--- src/rtl/coffee_pkg.sv ---
// -----------------------------------------------------------------------------
// coffee_pkg
// Shared constants and types for the coffee machine coin paths.
//  - Coin values (in currency units), reused by the acceptance counters.
//  - Default change-amount width and the 500-coin value in 100-units.
//  - State encoding of the change dispenser FSM.
//  - Small helper for sizing counters.
// -----------------------------------------------------------------------------
package coffee_pkg;

    // Face values of the two coin types handled by the machine
    localparam int COIN_VALUE_100 = 100;
    localparam int COIN_VALUE_500 = 500;

    // Change is tracked in 100-units; 4 bits covers up to 1500
    localparam int DISP_AMOUNT_W = 4;

    // One 500 coin expressed in 100-units
    localparam int DISP_UNIT_500 = COIN_VALUE_500 / COIN_VALUE_100;

    // Dispenser FSM states; explicit codes keep traces stable across builds
    typedef enum logic [2:0] {
        DISP_IDLE      = 3'd0,
        DISP_SELECT    = 3'd1,
        DISP_PULSE_500 = 3'd2,
        DISP_PULSE_100 = 3'd3,
        DISP_GAP       = 3'd4,
        DISP_DONE      = 3'd5,
        DISP_FAULT     = 3'd6
    } disp_state_t;

    // Larger of two integers, used for elaboration-time sizing
    function automatic int max_int(input int a, input int b);
        return (a > b) ? a : b;
    endfunction

endpackage

--- src/rtl/cycle_counter_module.sv ---
// -----------------------------------------------------------------------------
// cycle_counter_module
// Loadable down-counter with a zero flag. Used by the dispenser to time both
// the ejector pulse and the gap that follows it.
//
// Ports:
//   clock       in   system clock
//   reset       in   synchronous, active-high reset (count -> 0)
//   load        in   load load_value this cycle (takes priority)
//   load_value  in   WIDTH  value to load; interval length minus one
//   decrement   in   count down by one (holds at zero)
//   is_zero     out  count is currently zero
// -----------------------------------------------------------------------------
module cycle_counter_module #(
    parameter int WIDTH = 2
) (
    input  logic             clock,
    input  logic             reset,
    input  logic             load,
    input  logic [WIDTH-1:0] load_value,
    input  logic             decrement,
    output logic             is_zero
);

    logic [WIDTH-1:0] count_r;

    // Down-counter: load wins over decrement, and it never wraps below zero
    always_ff @(posedge clock) begin
        if (reset) begin
            count_r <= '0;
        end else if (load) begin
            count_r <= load_value;
        end else if (decrement && (count_r != '0)) begin
            count_r <= count_r - WIDTH'(1);
        end else begin
            count_r <= count_r;
        end
    end

    assign is_zero = (count_r == '0);

endmodule

--- src/rtl/change_dispenser_module.sv ---
// -----------------------------------------------------------------------------
// change_dispenser_module
// Pays out change greedily (500 coins first, then 100 coins) as timed ejector
// pulses, and reports busy / done / fault to the machine FSM.
//
// Ports:
//   clock           in   system clock
//   reset           in   synchronous, active-high reset
//   start           in   request payout; only honoured in IDLE
//   change_amount   in   AMOUNT_W  change owed in 100-units, sampled with start
//   tube_500_empty  in   500-coin tube empty (looked at only in SELECT)
//   tube_100_empty  in   100-coin tube empty (looked at only in SELECT)
//   coin_500_out    out  500-coin ejector pulse
//   coin_100_out    out  100-coin ejector pulse
//   busy            out  high whenever the FSM is not IDLE
//   done            out  one-cycle pulse when the payout completed
//   fault           out  sticky; payout could not complete
//   remaining       out  AMOUNT_W  change still owed
//
// Per-coin period is 1 (SELECT) + PULSE_CYCLES + GAP_CYCLES cycles.
// -----------------------------------------------------------------------------
module change_dispenser_module
    import coffee_pkg::*;
#(
    parameter int AMOUNT_W     = DISP_AMOUNT_W,
    parameter int UNIT_500     = DISP_UNIT_500,
    parameter int PULSE_CYCLES = 2,
    parameter int GAP_CYCLES   = 2
) (
    input  logic                clock,
    input  logic                reset,
    input  logic                start,
    input  logic [AMOUNT_W-1:0] change_amount,
    input  logic                tube_500_empty,
    input  logic                tube_100_empty,
    output logic                coin_500_out,
    output logic                coin_100_out,
    output logic                busy,
    output logic                done,
    output logic                fault,
    output logic [AMOUNT_W-1:0] remaining
);

    // Counter holds interval-minus-one, so its width must cover the longer one
    localparam int CNT_MAX = max_int(PULSE_CYCLES, GAP_CYCLES);
    localparam int CNT_W   = (CNT_MAX > 1) ? $clog2(CNT_MAX + 1) : 1;

    localparam logic [CNT_W-1:0]    PULSE_LOAD = CNT_W'(PULSE_CYCLES - 1);
    localparam logic [CNT_W-1:0]    GAP_LOAD   = CNT_W'(GAP_CYCLES - 1);
    localparam logic [AMOUNT_W-1:0] UNIT_500_L = AMOUNT_W'(UNIT_500);
    localparam logic [AMOUNT_W-1:0] UNIT_100_L = AMOUNT_W'(1);

    disp_state_t         state_r;
    disp_state_t         state_next_s;
    logic [AMOUNT_W-1:0] remaining_r;
    logic [AMOUNT_W-1:0] remaining_next_s;
    logic                fault_r;
    logic                fault_next_s;
    logic                busy_r;
    logic                done_r;
    logic                coin_500_r;
    logic                coin_100_r;

    logic                ctr_load_s;
    logic [CNT_W-1:0]    ctr_load_value_s;
    logic                ctr_dec_s;
    logic                ctr_zero_s;

    // Interval timer shared by the pulse and gap phases
    cycle_counter_module #(
        .WIDTH (CNT_W)
    ) u_cycle_counter (
        .clock      (clock),
        .reset      (reset),
        .load       (ctr_load_s),
        .load_value (ctr_load_value_s),
        .decrement  (ctr_dec_s),
        .is_zero    (ctr_zero_s)
    );

    // Next-state, owed-amount and fault decisions; the counter is reloaded on
    // every phase entry so each phase times itself from a known value
    always_comb begin
        state_next_s     = state_r;
        remaining_next_s = remaining_r;
        fault_next_s     = fault_r;
        ctr_load_s       = 1'b0;
        ctr_load_value_s = '0;
        ctr_dec_s        = 1'b0;

        case (state_r)
            DISP_IDLE: begin
                if (start) begin
                    state_next_s     = DISP_SELECT;
                    remaining_next_s = change_amount;
                    fault_next_s     = 1'b0;
                end else begin
                    state_next_s = DISP_IDLE;
                end
            end

            DISP_SELECT: begin
                if (remaining_r == '0) begin
                    state_next_s = DISP_DONE;
                end else if ((remaining_r >= UNIT_500_L) && !tube_500_empty) begin
                    state_next_s     = DISP_PULSE_500;
                    ctr_load_s       = 1'b1;
                    ctr_load_value_s = PULSE_LOAD;
                end else if ((remaining_r >= UNIT_100_L) && !tube_100_empty) begin
                    // Also the fallback when the 500 tube has run dry
                    state_next_s     = DISP_PULSE_100;
                    ctr_load_s       = 1'b1;
                    ctr_load_value_s = PULSE_LOAD;
                end else begin
                    state_next_s = DISP_FAULT;
                    fault_next_s = 1'b1;
                end
            end

            DISP_PULSE_500: begin
                if (ctr_zero_s) begin
                    // SELECT already guaranteed remaining >= UNIT_500
                    state_next_s     = DISP_GAP;
                    remaining_next_s = remaining_r - UNIT_500_L;
                    ctr_load_s       = 1'b1;
                    ctr_load_value_s = GAP_LOAD;
                end else begin
                    ctr_dec_s = 1'b1;
                end
            end

            DISP_PULSE_100: begin
                if (ctr_zero_s) begin
                    // SELECT already guaranteed remaining >= 1
                    state_next_s     = DISP_GAP;
                    remaining_next_s = remaining_r - UNIT_100_L;
                    ctr_load_s       = 1'b1;
                    ctr_load_value_s = GAP_LOAD;
                end else begin
                    ctr_dec_s = 1'b1;
                end
            end

            DISP_GAP: begin
                if (ctr_zero_s) begin
                    state_next_s = DISP_SELECT;
                end else begin
                    ctr_dec_s = 1'b1;
                end
            end

            DISP_DONE: begin
                state_next_s = DISP_IDLE;
            end

            DISP_FAULT: begin
                state_next_s = DISP_IDLE;
            end

            default: begin
                state_next_s = DISP_IDLE;
            end
        endcase
    end

    // State, datapath and outputs; outputs are decoded from the next state so
    // they line up with the state they describe while still coming from flops
    always_ff @(posedge clock) begin
        if (reset) begin
            state_r     <= DISP_IDLE;
            remaining_r <= '0;
            fault_r     <= 1'b0;
            busy_r      <= 1'b0;
            done_r      <= 1'b0;
            coin_500_r  <= 1'b0;
            coin_100_r  <= 1'b0;
        end else begin
            state_r     <= state_next_s;
            remaining_r <= remaining_next_s;
            fault_r     <= fault_next_s;
            busy_r      <= (state_next_s != DISP_IDLE);
            done_r      <= (state_next_s == DISP_DONE);
            coin_500_r  <= (state_next_s == DISP_PULSE_500);
            coin_100_r  <= (state_next_s == DISP_PULSE_100);
        end
    end

    assign coin_500_out = coin_500_r;
    assign coin_100_out = coin_100_r;
    assign busy         = busy_r;
    assign done         = done_r;
    assign fault        = fault_r;
    assign remaining    = remaining_r;

endmodule

--- config.mk ---
export PLATFORM = ihp-sg13g2
export DESIGN_NAME = change_dispenser_module
export DESIGN_NICKNAME = d
export VERILOG_FILES = /design/src/rtl/coffee_pkg.sv /design/src/rtl/cycle_counter_module.sv /design/src/rtl/change_dispenser_module.sv
export SDC_FILE = /design/constraint.sdc
export NUM_CORES = 1
export LEC_CHECK = 0
export BUFFER_PORTS_ARGS = -buffer_cell sg13g2_buf_2
export CORE_AREA = 35 35 98 101
export DETAILED_ROUTE_END_ITERATION = 8
export DIE_AREA = 0 0 133 136
export GPL_TIMING_DRIVEN = 0
export MAX_ROUTING_LAYER = Metal4
export PLACE_DENSITY = 0.58
export SYNTH_ARGS = -nofsm -noshare
export SYNTH_HDL_FRONTEND = slang
export SYNTH_SLANG_ARGS = --single-unit
export TNS_END_PERCENT = 30
--- constraint.sdc ---
create_clock -name clock -period 1 [get_ports clock]
set_input_delay 0.15 -clock clock [delete_from_list [all_inputs] [get_ports clock]]
set_output_delay 0.15 -clock clock [all_outputs]
set_load 0.01 [all_outputs]
==> results of run 1 <==
power by group:
part | internal, mW | switching, mW | total (mW)
clock | 0.0607 | 0.113 | 0.174
sequential | 0.924 | 0.0820 | 1.01
combinational | 0.365 | 0.367 | 0.732
worst max-delay path by stage:
stage | startpoint | endpoint | slack, ps | cells past startpoint
detailed placement | state_r[1] | coin_500_out | -210 | 7
floorplan | state_r[1] | coin_500_out | 80 | 6
global placement | state_r[1] | coin_500_out | -30 | 6
CTS | u_cycle_counter.count_r[0] | coin_500_out | 3 | 5
finish | remaining[2] | coin_500_out | -6 | 5
global route | remaining[3] | coin_500_out | -70 | 5
kinds of logic after synthesis:
kind of cell / share of synthesized area
flops: 0.447
mux: 0.0249
simple gates: 0.265
buf+inv: 0.0651
xor+xnor: 0.0284
other cells: 0.00473
compound gates: 0.164
flip-flops by register name (all words and copies together), names as in the netlist:
name                     count
busy                         1
coin_100_out                 1
coin_500_out                 1
done                         1
fault                        1
remaining                    4
state_r                      3
u_cycle_counter.count_r      2
layer usage:
layer   vias to the layer above  routed length, um  GRT usage
Metal5                        -                  0          -
Metal4                        0                 55          0
Metal3                       18               1360     0.0397
Metal2                      348               1790     0.0581
Metal1                      427                  -          -
what timing repair did:
action                                  4_1_cts  5_1_grt
setup buffers                                 6        6
gates resized for setup                      18        6
endpoints found under the setup margin       12        7
pin swaps                                     6        6
per-stage QoR:
stage / power [mW] / TNS, ps / hold WS, ps
floorplan: 1.43 / 0 / 264
global placement: 1.59 / -49.2 / 273
detailed placement: 1.61 / -1130 / 284
CTS: 1.86 / 0 / 147
global route: 2.02 / -283 / 159
finish: 1.91 / -5.97 / 157
cell usage after synthesis:
master,count
a21o_1,2
a21oi_1,12
a21oi_2,1
a221oi_1,2
a22oi_1,1
and2_1,3
buf_1,1
buf_16,1
buf_4,1
dfrbpq_1,14
inv_1,6
mux2_1,1
mux2_2,1
nand2_1,7
nand2b_1,3
nand3_1,2
nor2_1,13
nor2b_1,5
nor2b_2,2
nor3_1,3
nor4_1,2
nor4_2,1
o21ai_1,7
or2_1,2
or3_1,1
or4_2,1
tiehi,1
xnor2_1,1
xor2_1,2
worst register-to-register path, stage delays in order (launching register included):
cell and delay, ps:
dfrbpq_2 240, nor2_1 80, o21ai_1 170, a21oi_2 110, nor4_2 180, and2_1 120
layout make-up:
| type | instances | area (um2) |
|---|---|---|
| fillers | 229 | 1820 |
| multi-input cells | 75 | 780 |
| flip-flops and latches | 14 | 700 |
| repair buffers | 32 | 336 |
| tie cells | 14 | 102 |
| inverters | 6 | 32.7 |
| clock buffers | 3 | 27.2 |
| plain buffers | 1 | 7.26 |
cell usage in the layout (no fill, tap or decap):
master / count
xor2_1: 2
or3_1: 1
or2_1: 2
buf_16: 1
nor2_2: 3
or4_2: 1
nor4_1: 1
a221oi_1: 2
dfrbpq_1: 6
a22oi_1: 1
a21oi_2: 3
nor3_1: 3
nor2_1: 10
mux2_2: 1
nor4_2: 2
nor2b_2: 2
tiehi: 14
nand2_1: 5
xnor2_1: 1
inv_1: 6
buf_2: 21
nand2b_1: 3
mux2_1: 1
and2_1: 3
nor2b_1: 5
buf_1: 12
a21oi_1: 10
nand3_1: 2
dfrbpq_2: 8
a21o_1: 2
nand2_2: 2
buf_8: 2
o21ai_1: 7
==> qor.csv, run 1 <==
metric;value;unit
status;complete, but fails checks;
violations;negative setup slack;
antenna_left;0;
drt_iter0_markers;40;
diodes;0;
ys_seq_elements;14;
wl;3.21;mm
p_per_area;963;nW/um2
yosys.area.top_type;dfrbpq_1;
worstHoldStart;reset;
worst_path_largest_cell_delay;240;ps
hold_class;input port to register;
vdd_drop_max;9.33;mV
whs_path_depth;4;
reg2reg_slack;-6;ps
slew_headroom;0.913;
synthTopCellsByArea;dfrbpq_1, a21oi_1, nor2_1;
firstDrtPassIters;4;
rsz0062_at_grt;yes;
dp_hpwl;2.48;mm
die_area;18100;um2
dieWidth;133;um
grt_use_total;0.0332;
hold_viol;0;
fp.dieH;136;um
setup_ws;-5.97;ps
io_buffers;17;
drv_slew;0;
clock_path_buffers;2;
arrival;1070;ps
cts_tree;built;
cts_sinks;14;
r2r-start;remaining[2];
required;1060;ps
period_share;1.01;
areaGrowthSynthToFinish;29.5;%
clock_latency;180;ps
yosys_warnings;1;
grt_pass1_vias;795;
tightest_slew;219;ps
pre_cts_ws;-210;ps
endpoint_kind;register;
clk_pin_slew;90;ps
pin_count;18;
drive_gt1_frac;0.317;
postSynthCellCount;99;
cp_top_family;simple AND/OR/NAND/NOR gates;
setup_viol;1;
clock.fmax;0.994;GHz
stdcell_area;1980;um2
post-route-min-period;1010;ps
cpMaxStageDelayCell;dfrbpq_2;
worstSetupPathType;register to register;
initial_core_util;0.403;
critical_path.startpoint_type;register;
path_cells;nor2_1, o21ai_1, a21oi_2, nor4_2, and2_1;
yosysUniqueCellTypes;29;
grt_antenna_before_repair;0;
syn_area;1530;um2
drv_cap;0;
nNetsFinal;156;
dp.cells;132;
gr-total-overflow;0;
postCtsHoldBufs;0;
yosysTopAreaCellShare;0.447;
critPathBufInv;0;
seq_area_frac_synth;0.447;
coreArea;3800;um2
drc;0;
leakage;123;nW
tapCellCount;0;
numCtsBuffers;3;
clock_skew;11.0;ps
htree_levels;1;
vias;793;
wl_per_cell;22.1;um
drv_fanout;0;
final_core_util;0.522;
hold_path_end;u_cycle_counter.count_r[1];
worstReg2RegEnd;coin_500_out;
cts-root-buf;buf_2;
fp-row-count;16;
grt_start_max_net_pins;9;
placed_area;1800;um2
avgSynthCellArea;15.5;um2
finalNonFillerCells;145;
globalplace.congestion;0.585;
timing.critical_path.fanout_max;5;
ff2ff_path_depth;5;
grt_pass1_wl;4.87;mm
viasPerCell;5.47;
(Power assumes the default switching activity.)
==> inputs of run 2 (changes only) <==
CORE_AREA = 20 20 83 86   (was 35 35 98 101)
DIE_AREA = 0 0 103 106   (was 0 0 133 136)
clock period = 1.1 ns   (was 1 ns; I/O delays follow)
==> qor.csv, run 2 (synthesis results as in run 1) <==
metric;value;unit;change
status;completed;;
tightest_slew;186;ps;-33.7 ps
diodes;0;;unchanged
clk_pin_slew;80;ps;about the same
numCtsBuffers;3;;unchanged
power.internal;1.18;mW;-12%
hold_viol;0;;unchanged
tapCellCount;0;;unchanged
drv_cap;0;;unchanged
pin_count;18;;unchanged
largest_reg_flops;4;;unchanged
ff2ff_path_depth;8;;+3
endpoint_kind;register;;
period_share;0.935;;-0.0714
whs_path_depth;4;;unchanged
clock.fmax;0.973;GHz;-2.1%
regArea;693;um2;-1.0%
setup_viol;0;;-1
hold_path_end;u_cycle_counter.count_r[1];;
drv_fanout;0;;unchanged
wl_metal2;1.50;mm;-16%
grt_start_max_net_pins;9;;unchanged
cts_sinks;14;;unchanged
cts-root-buf;buf_2;;
initial_core_util;0.406;;+0.00310
vias;757;;-4.5%
worstHoldStart;reset;;
p_switching;0.478;mW;-15%
drt_iter0_markers;48;;+20%
fillers;248;;+8.3%
power_frac_seq;0.539;;+0.013
p_per_area;871;nW/um2;-9.6%
io_buffers;17;;unchanged
drive_gt1_frac;0.268;;-0.0496
grt_pass1_wl;4.44;mm;-8.7%
final_cell_mix;buf_2, tiehi, nor2_1, a21oi_1, dfrbpq_1;;
multi_input_area;764;um2;-2.1%
arrival;1090;ps;+20 ps
cts_tree;built;;
dp_hpwl;2.11;mm;-15%
wl_per_cell;19.3;um;-13%
clock_skew;0.208;ps;-10.8 ps
required;1160;ps;+100 ps
antenna_left;0;;unchanged
viasPerCell;5.33;;-2.5%
hold_class;input port to register;;
dieWidth;103;um;-23%
post-route-min-period;1030;ps;+22.0 ps
firstDrtPassIters;4;;unchanged
grt_antenna_before_repair;0;;unchanged
timing.critical_path.fanout_max;8;;+3
gr-total-overflow;0;;unchanged
vdd_drop_max;5.05;mV;-46%
fp.dieH;106;um;-22%
clock_latency;170;ps;about the same
wl;2.75;mm;-14%
slew_headroom;0.926;;+0.0134
grt_use_total;0.0522;;+0.0190
comb_power_share;0.368;;-0.015
final_core_util;0.506;;-0.0162
coreArea;3770;um2;-0.76%
fp-row-count;16;;unchanged
areaGrowthSynthToFinish;24.5;%;
drv_slew;0;;unchanged
clock_path_buffers;2;;unchanged
die_area;10900;um2;-40%
p_clk_frac;0.093;;+0.002
worstSetupPathType;register to register;;
critical_path.startpoint_type;register;;
reg2reg_slack;70;ps;+80 ps
drc;0;;unchanged
worstReg2RegEnd;remaining[3];;
layout_commonest_cell;buf_2;;
postCtsHoldBufs;0;;unchanged
routed-wl-metal3;1.17;mm;-14%
htree_levels;1;;unchanged
leakage;120;nW;-1.8%
r2r-start;state_r[0];;
nNetsFinal;153;;-1.9%
swShare;0.288;;-0.00635
globalplace.congestion;0.605;;+3.5%
grt_pass1_vias;779;;-2.0%
dr_wl_metal4;79;um;+44%
finalPower;1.66;mW;-13%
run 2: changes by cell type in the layout (fill, tap and decap cells not counted), sizes merged:
cell and delta:
buf -3
run 2: repair_timing:
action / CTS / global route
pin swaps: 3 / 5
endpoints found under the setup margin: 8 / 9
gates resized for setup: 5 / 9
setup buffers: 4 / 4
run 2: cell type report:
| cell class | instances | share of cell area |
|---|---|---|
| Clock buffer | 3 | 0.0143 |
| Inverter | 6 | 0.0171 |
| Tie cell | 14 | 0.0532 |
| Multi-Input combinational cell | 75 | 0.400 |
| Timing Repair Buffer | 28 | 0.141 |
| Buffer | 2 | 0.0114 |
| Sequential cell | 14 | 0.363 |
run 2: power groups by stage:
| stage | Clock (mW) | Combinational [mW] | Sequential (mW) |
|---|---|---|---|
| floorplan | 0 | 0.391 | 0.905 |
| global placement | 0 | 0.539 | 0.901 |
| detailed placement | 0 | 0.547 | 0.902 |
| CTS | 0.165 | 0.578 | 0.885 |
| global route | 0.184 | 0.684 | 0.904 |
| finish | 0.155 | 0.612 | 0.896 |
run 2: worst max-delay path, cell delays in order (launching register included):
cell,delay (ps)
dfrbpq_1,190
buf_4,70
buf_8,80
nor2b_2,70
nand2b_1,100
buf_1,90
a221oi_1,150
nand2b_1,100
a21oi_1,60
run 2: through the flow:
| stage | setup slack, ps | std cells | TNS, ps | hold WS, ps | area (um2) |
|---|---|---|---|---|---|
| 2_1_floorplan | 176 | 112 | 0 | 279 | 1630 |
| 3_3_place_gp | 79.0 | 129 | 0 | 277 | 1780 |
| 3_5_place_dp | -75.7 | 132 | -131 | 277 | 1800 |
| 4_1_cts | 8.73 | 139 | 0 | 171 | 1870 |
| 5_1_grt | -17.7 | 142 | -33.3 | 177 | 1910 |
| 6_report | 72.0 | 142 | 0 | 178 | 1910 |
run 2: worst max-delay path by stage:
stage                 start  cells past startpoint      endpoint  slack (ps)
6_report         state_r[0]                      8  remaining[3]          70
5_1_grt          state_r[0]                      7  remaining[2]         -20
4_1_cts          state_r[1]                      7  coin_500_out           9
3_5_place_dp     state_r[1]                      7  coin_500_out         -80
3_3_place_gp   remaining[0]                      5  coin_500_out          80
2_1_floorplan    state_r[1]                      6  coin_500_out         180
run 2: routing by layer:
metal   part of all wire  track usage
Metal2              0.55        0.102
Metal3              0.43       0.0540
Metal4             0.029            0
Metal5                 0            -
==> inputs of run 3 (changes only) <==
CORE_AREA = 24 24 87 90   (was 20 20 83 86)
DIE_AREA = 0 0 111 114   (was 0 0 103 106)
==> qor.csv, run 3 (synthesis results as in run 1) <==
metric;value;unit;change
grt_pass1_vias;789;;+1.3%
areaGrowthSynthToFinish;23.8;%;
cts-root-buf;buf_2;;
diodes;0;;unchanged
fp.dieH;114;um;+7.5%
arrival;1070;ps;-20 ps
dieWidth;111;um;+7.8%
fp-row-count;16;;unchanged
r2r-start;state_r[1];;
placed_area;1800;um2;unchanged
worstSetupPathType;register to register;;
finalPower;1.65;mW;-0.88%
drive_gt1_frac;0.277;;+0.00899
tapCellCount;0;;unchanged
vdd_drop_max;3.96;mV;-22%
drt_iter0_markers;52;;+8.3%
postCtsHoldBufs;0;;unchanged
die_area;12700;um2;+16%
clock_skew;6.05;ps;+5.84 ps
rsz0062_at_grt;yes;;
initial_core_util;0.403;;-0.00310
drv_cap;0;;unchanged
wl;2.84;mm;+3.5%
layout_commonest_cell;buf_2;;
required;1160;ps;about the same
gr-total-overflow;0;;unchanged
final_core_util;0.499;;-0.00672
clock_path_buffers;2;;unchanged
pin_count;18;;unchanged
worstHoldStart;reset;;
io_buffers;17;;unchanged
p_per_area;868;nW/um2;-0.31%
period_share;0.921;;-0.0137
htree_levels;1;;unchanged
cts_sinks;14;;unchanged
setup_ws;87.1;ps;+15.1 ps
status;completed;;
clk_pin_slew;80;ps;about the same
timing.critical_path.fanout_max;8;;unchanged
setup.worst_path.start;state_r[1];;
regArea;697;um2;+0.52%
drv_slew;0;;unchanged
setup_viol;0;;unchanged
clock.fmax;0.987;GHz;+1.5%
antenna_left;0;;unchanged
firstDrtPassIters;4;;unchanged
grt_use_total;0.0464;;-0.00584
slew_headroom;0.925;;-0.00135
final_cell_mix;buf_2, tiehi, nor2_1, a21oi_1, buf_1;;
fillers;242;;-2.4%
nNetsFinal;152;;-0.65%
grt_antenna_before_repair;0;;unchanged
pre_cts_ws;-104;ps;-28.6 ps
dp.cells;132;;unchanged
grt_start_max_net_pins;9;;unchanged
globalplace.congestion;0.595;;-1.6%
finalNonFillerCells;141;;-0.70%
stdcell_area;1900;um2;-0.57%
reg2reg_slack;90;ps;+20 ps
tightest_slew;189;ps;+3.38 ps
clock_latency;170;ps;about the same
vias;746;;-1.5%
viasPerCell;5.29;;-0.75%
critical_path.startpoint_type;register;;
hold_viol;0;;unchanged
grt_pass1_wl;4.56;mm;+2.6%
post-route-min-period;1010;ps;-15.1 ps
wl_per_cell;20.1;um;+4.2%
dp_hpwl;2.25;mm;+7.0%
largest_reg_flops;4;;unchanged
multi_input_area;764;um2;unchanged
leakage;125;nW;+4.1%
hold_class;input port to register;;
drv_fanout;0;;unchanged
drc;0;;unchanged
endpoint_kind;register;;
numCtsBuffers;3;;unchanged
cts_tree;built;;
coreArea;3800;um2;+0.77%
==> run 3: changes by cell type in the layout (fill, tap and decap cells not counted), sizes merged <==
cell,previous run,this run
buf,33,32
==> run 3: final timing paths <==
path / endpoint / cells past startpoint
setup / recovery: coin_500_out / 6
hold / removal: u_cycle_counter.count_r[1] / 4
setup reg to reg: coin_500_out / 6
hold reg to reg: fault / 2
==> run 3: layout make-up <==
class / instances / share of cell area
Sequential cell: 14 / 0.367
Tie cell: 14 / 0.0535
Clock buffer: 3 / 0.0143
Multi-Input combinational cell: 75 / 0.402
Timing Repair Buffer: 28 / 0.141
Inverter: 6 / 0.0172
Buffer: 1 / 0.00382
==> run 3: through the flow <==
stage	hold WS, ps	TNS (ps)
after floorplan	279	0
final	179	0
after global routing	182	-3.61
after detailed placement	288	-187
after CTS	167	0
after global placement	274	0
==> run 3: repair_timing <==
item	4_1_cts	5_1_grt
setup buffers	2	6
hold endpoints to repair	0	0
endpoints found under the setup margin	8	8
resized for setup	4	12
pin swaps	3	4
==> run 3: power by group <==
part	internal (mW)	switching, mW	total [mW]
sequential	0.836	0.0705	0.906
clock	0.0551	0.100	0.156
combinational	0.279	0.307	0.586
==> run 3: worst max-delay path: stages (launching register included) <==
cell and delay, ps:
dfrbpq_2 220, buf_8 80, nor2b_2 90, nand3_1 50
nand3_1 130, nor4_2 210, and2_1 130
==> run 3: layer usage <==
metal	track usage	vias to the layer above	wire, um
Metal2	0.0864	318	1510
Metal4	0	0	84
Metal3	0.0512	10	1250
Metal5	-	-	0
Metal1	-	418	-
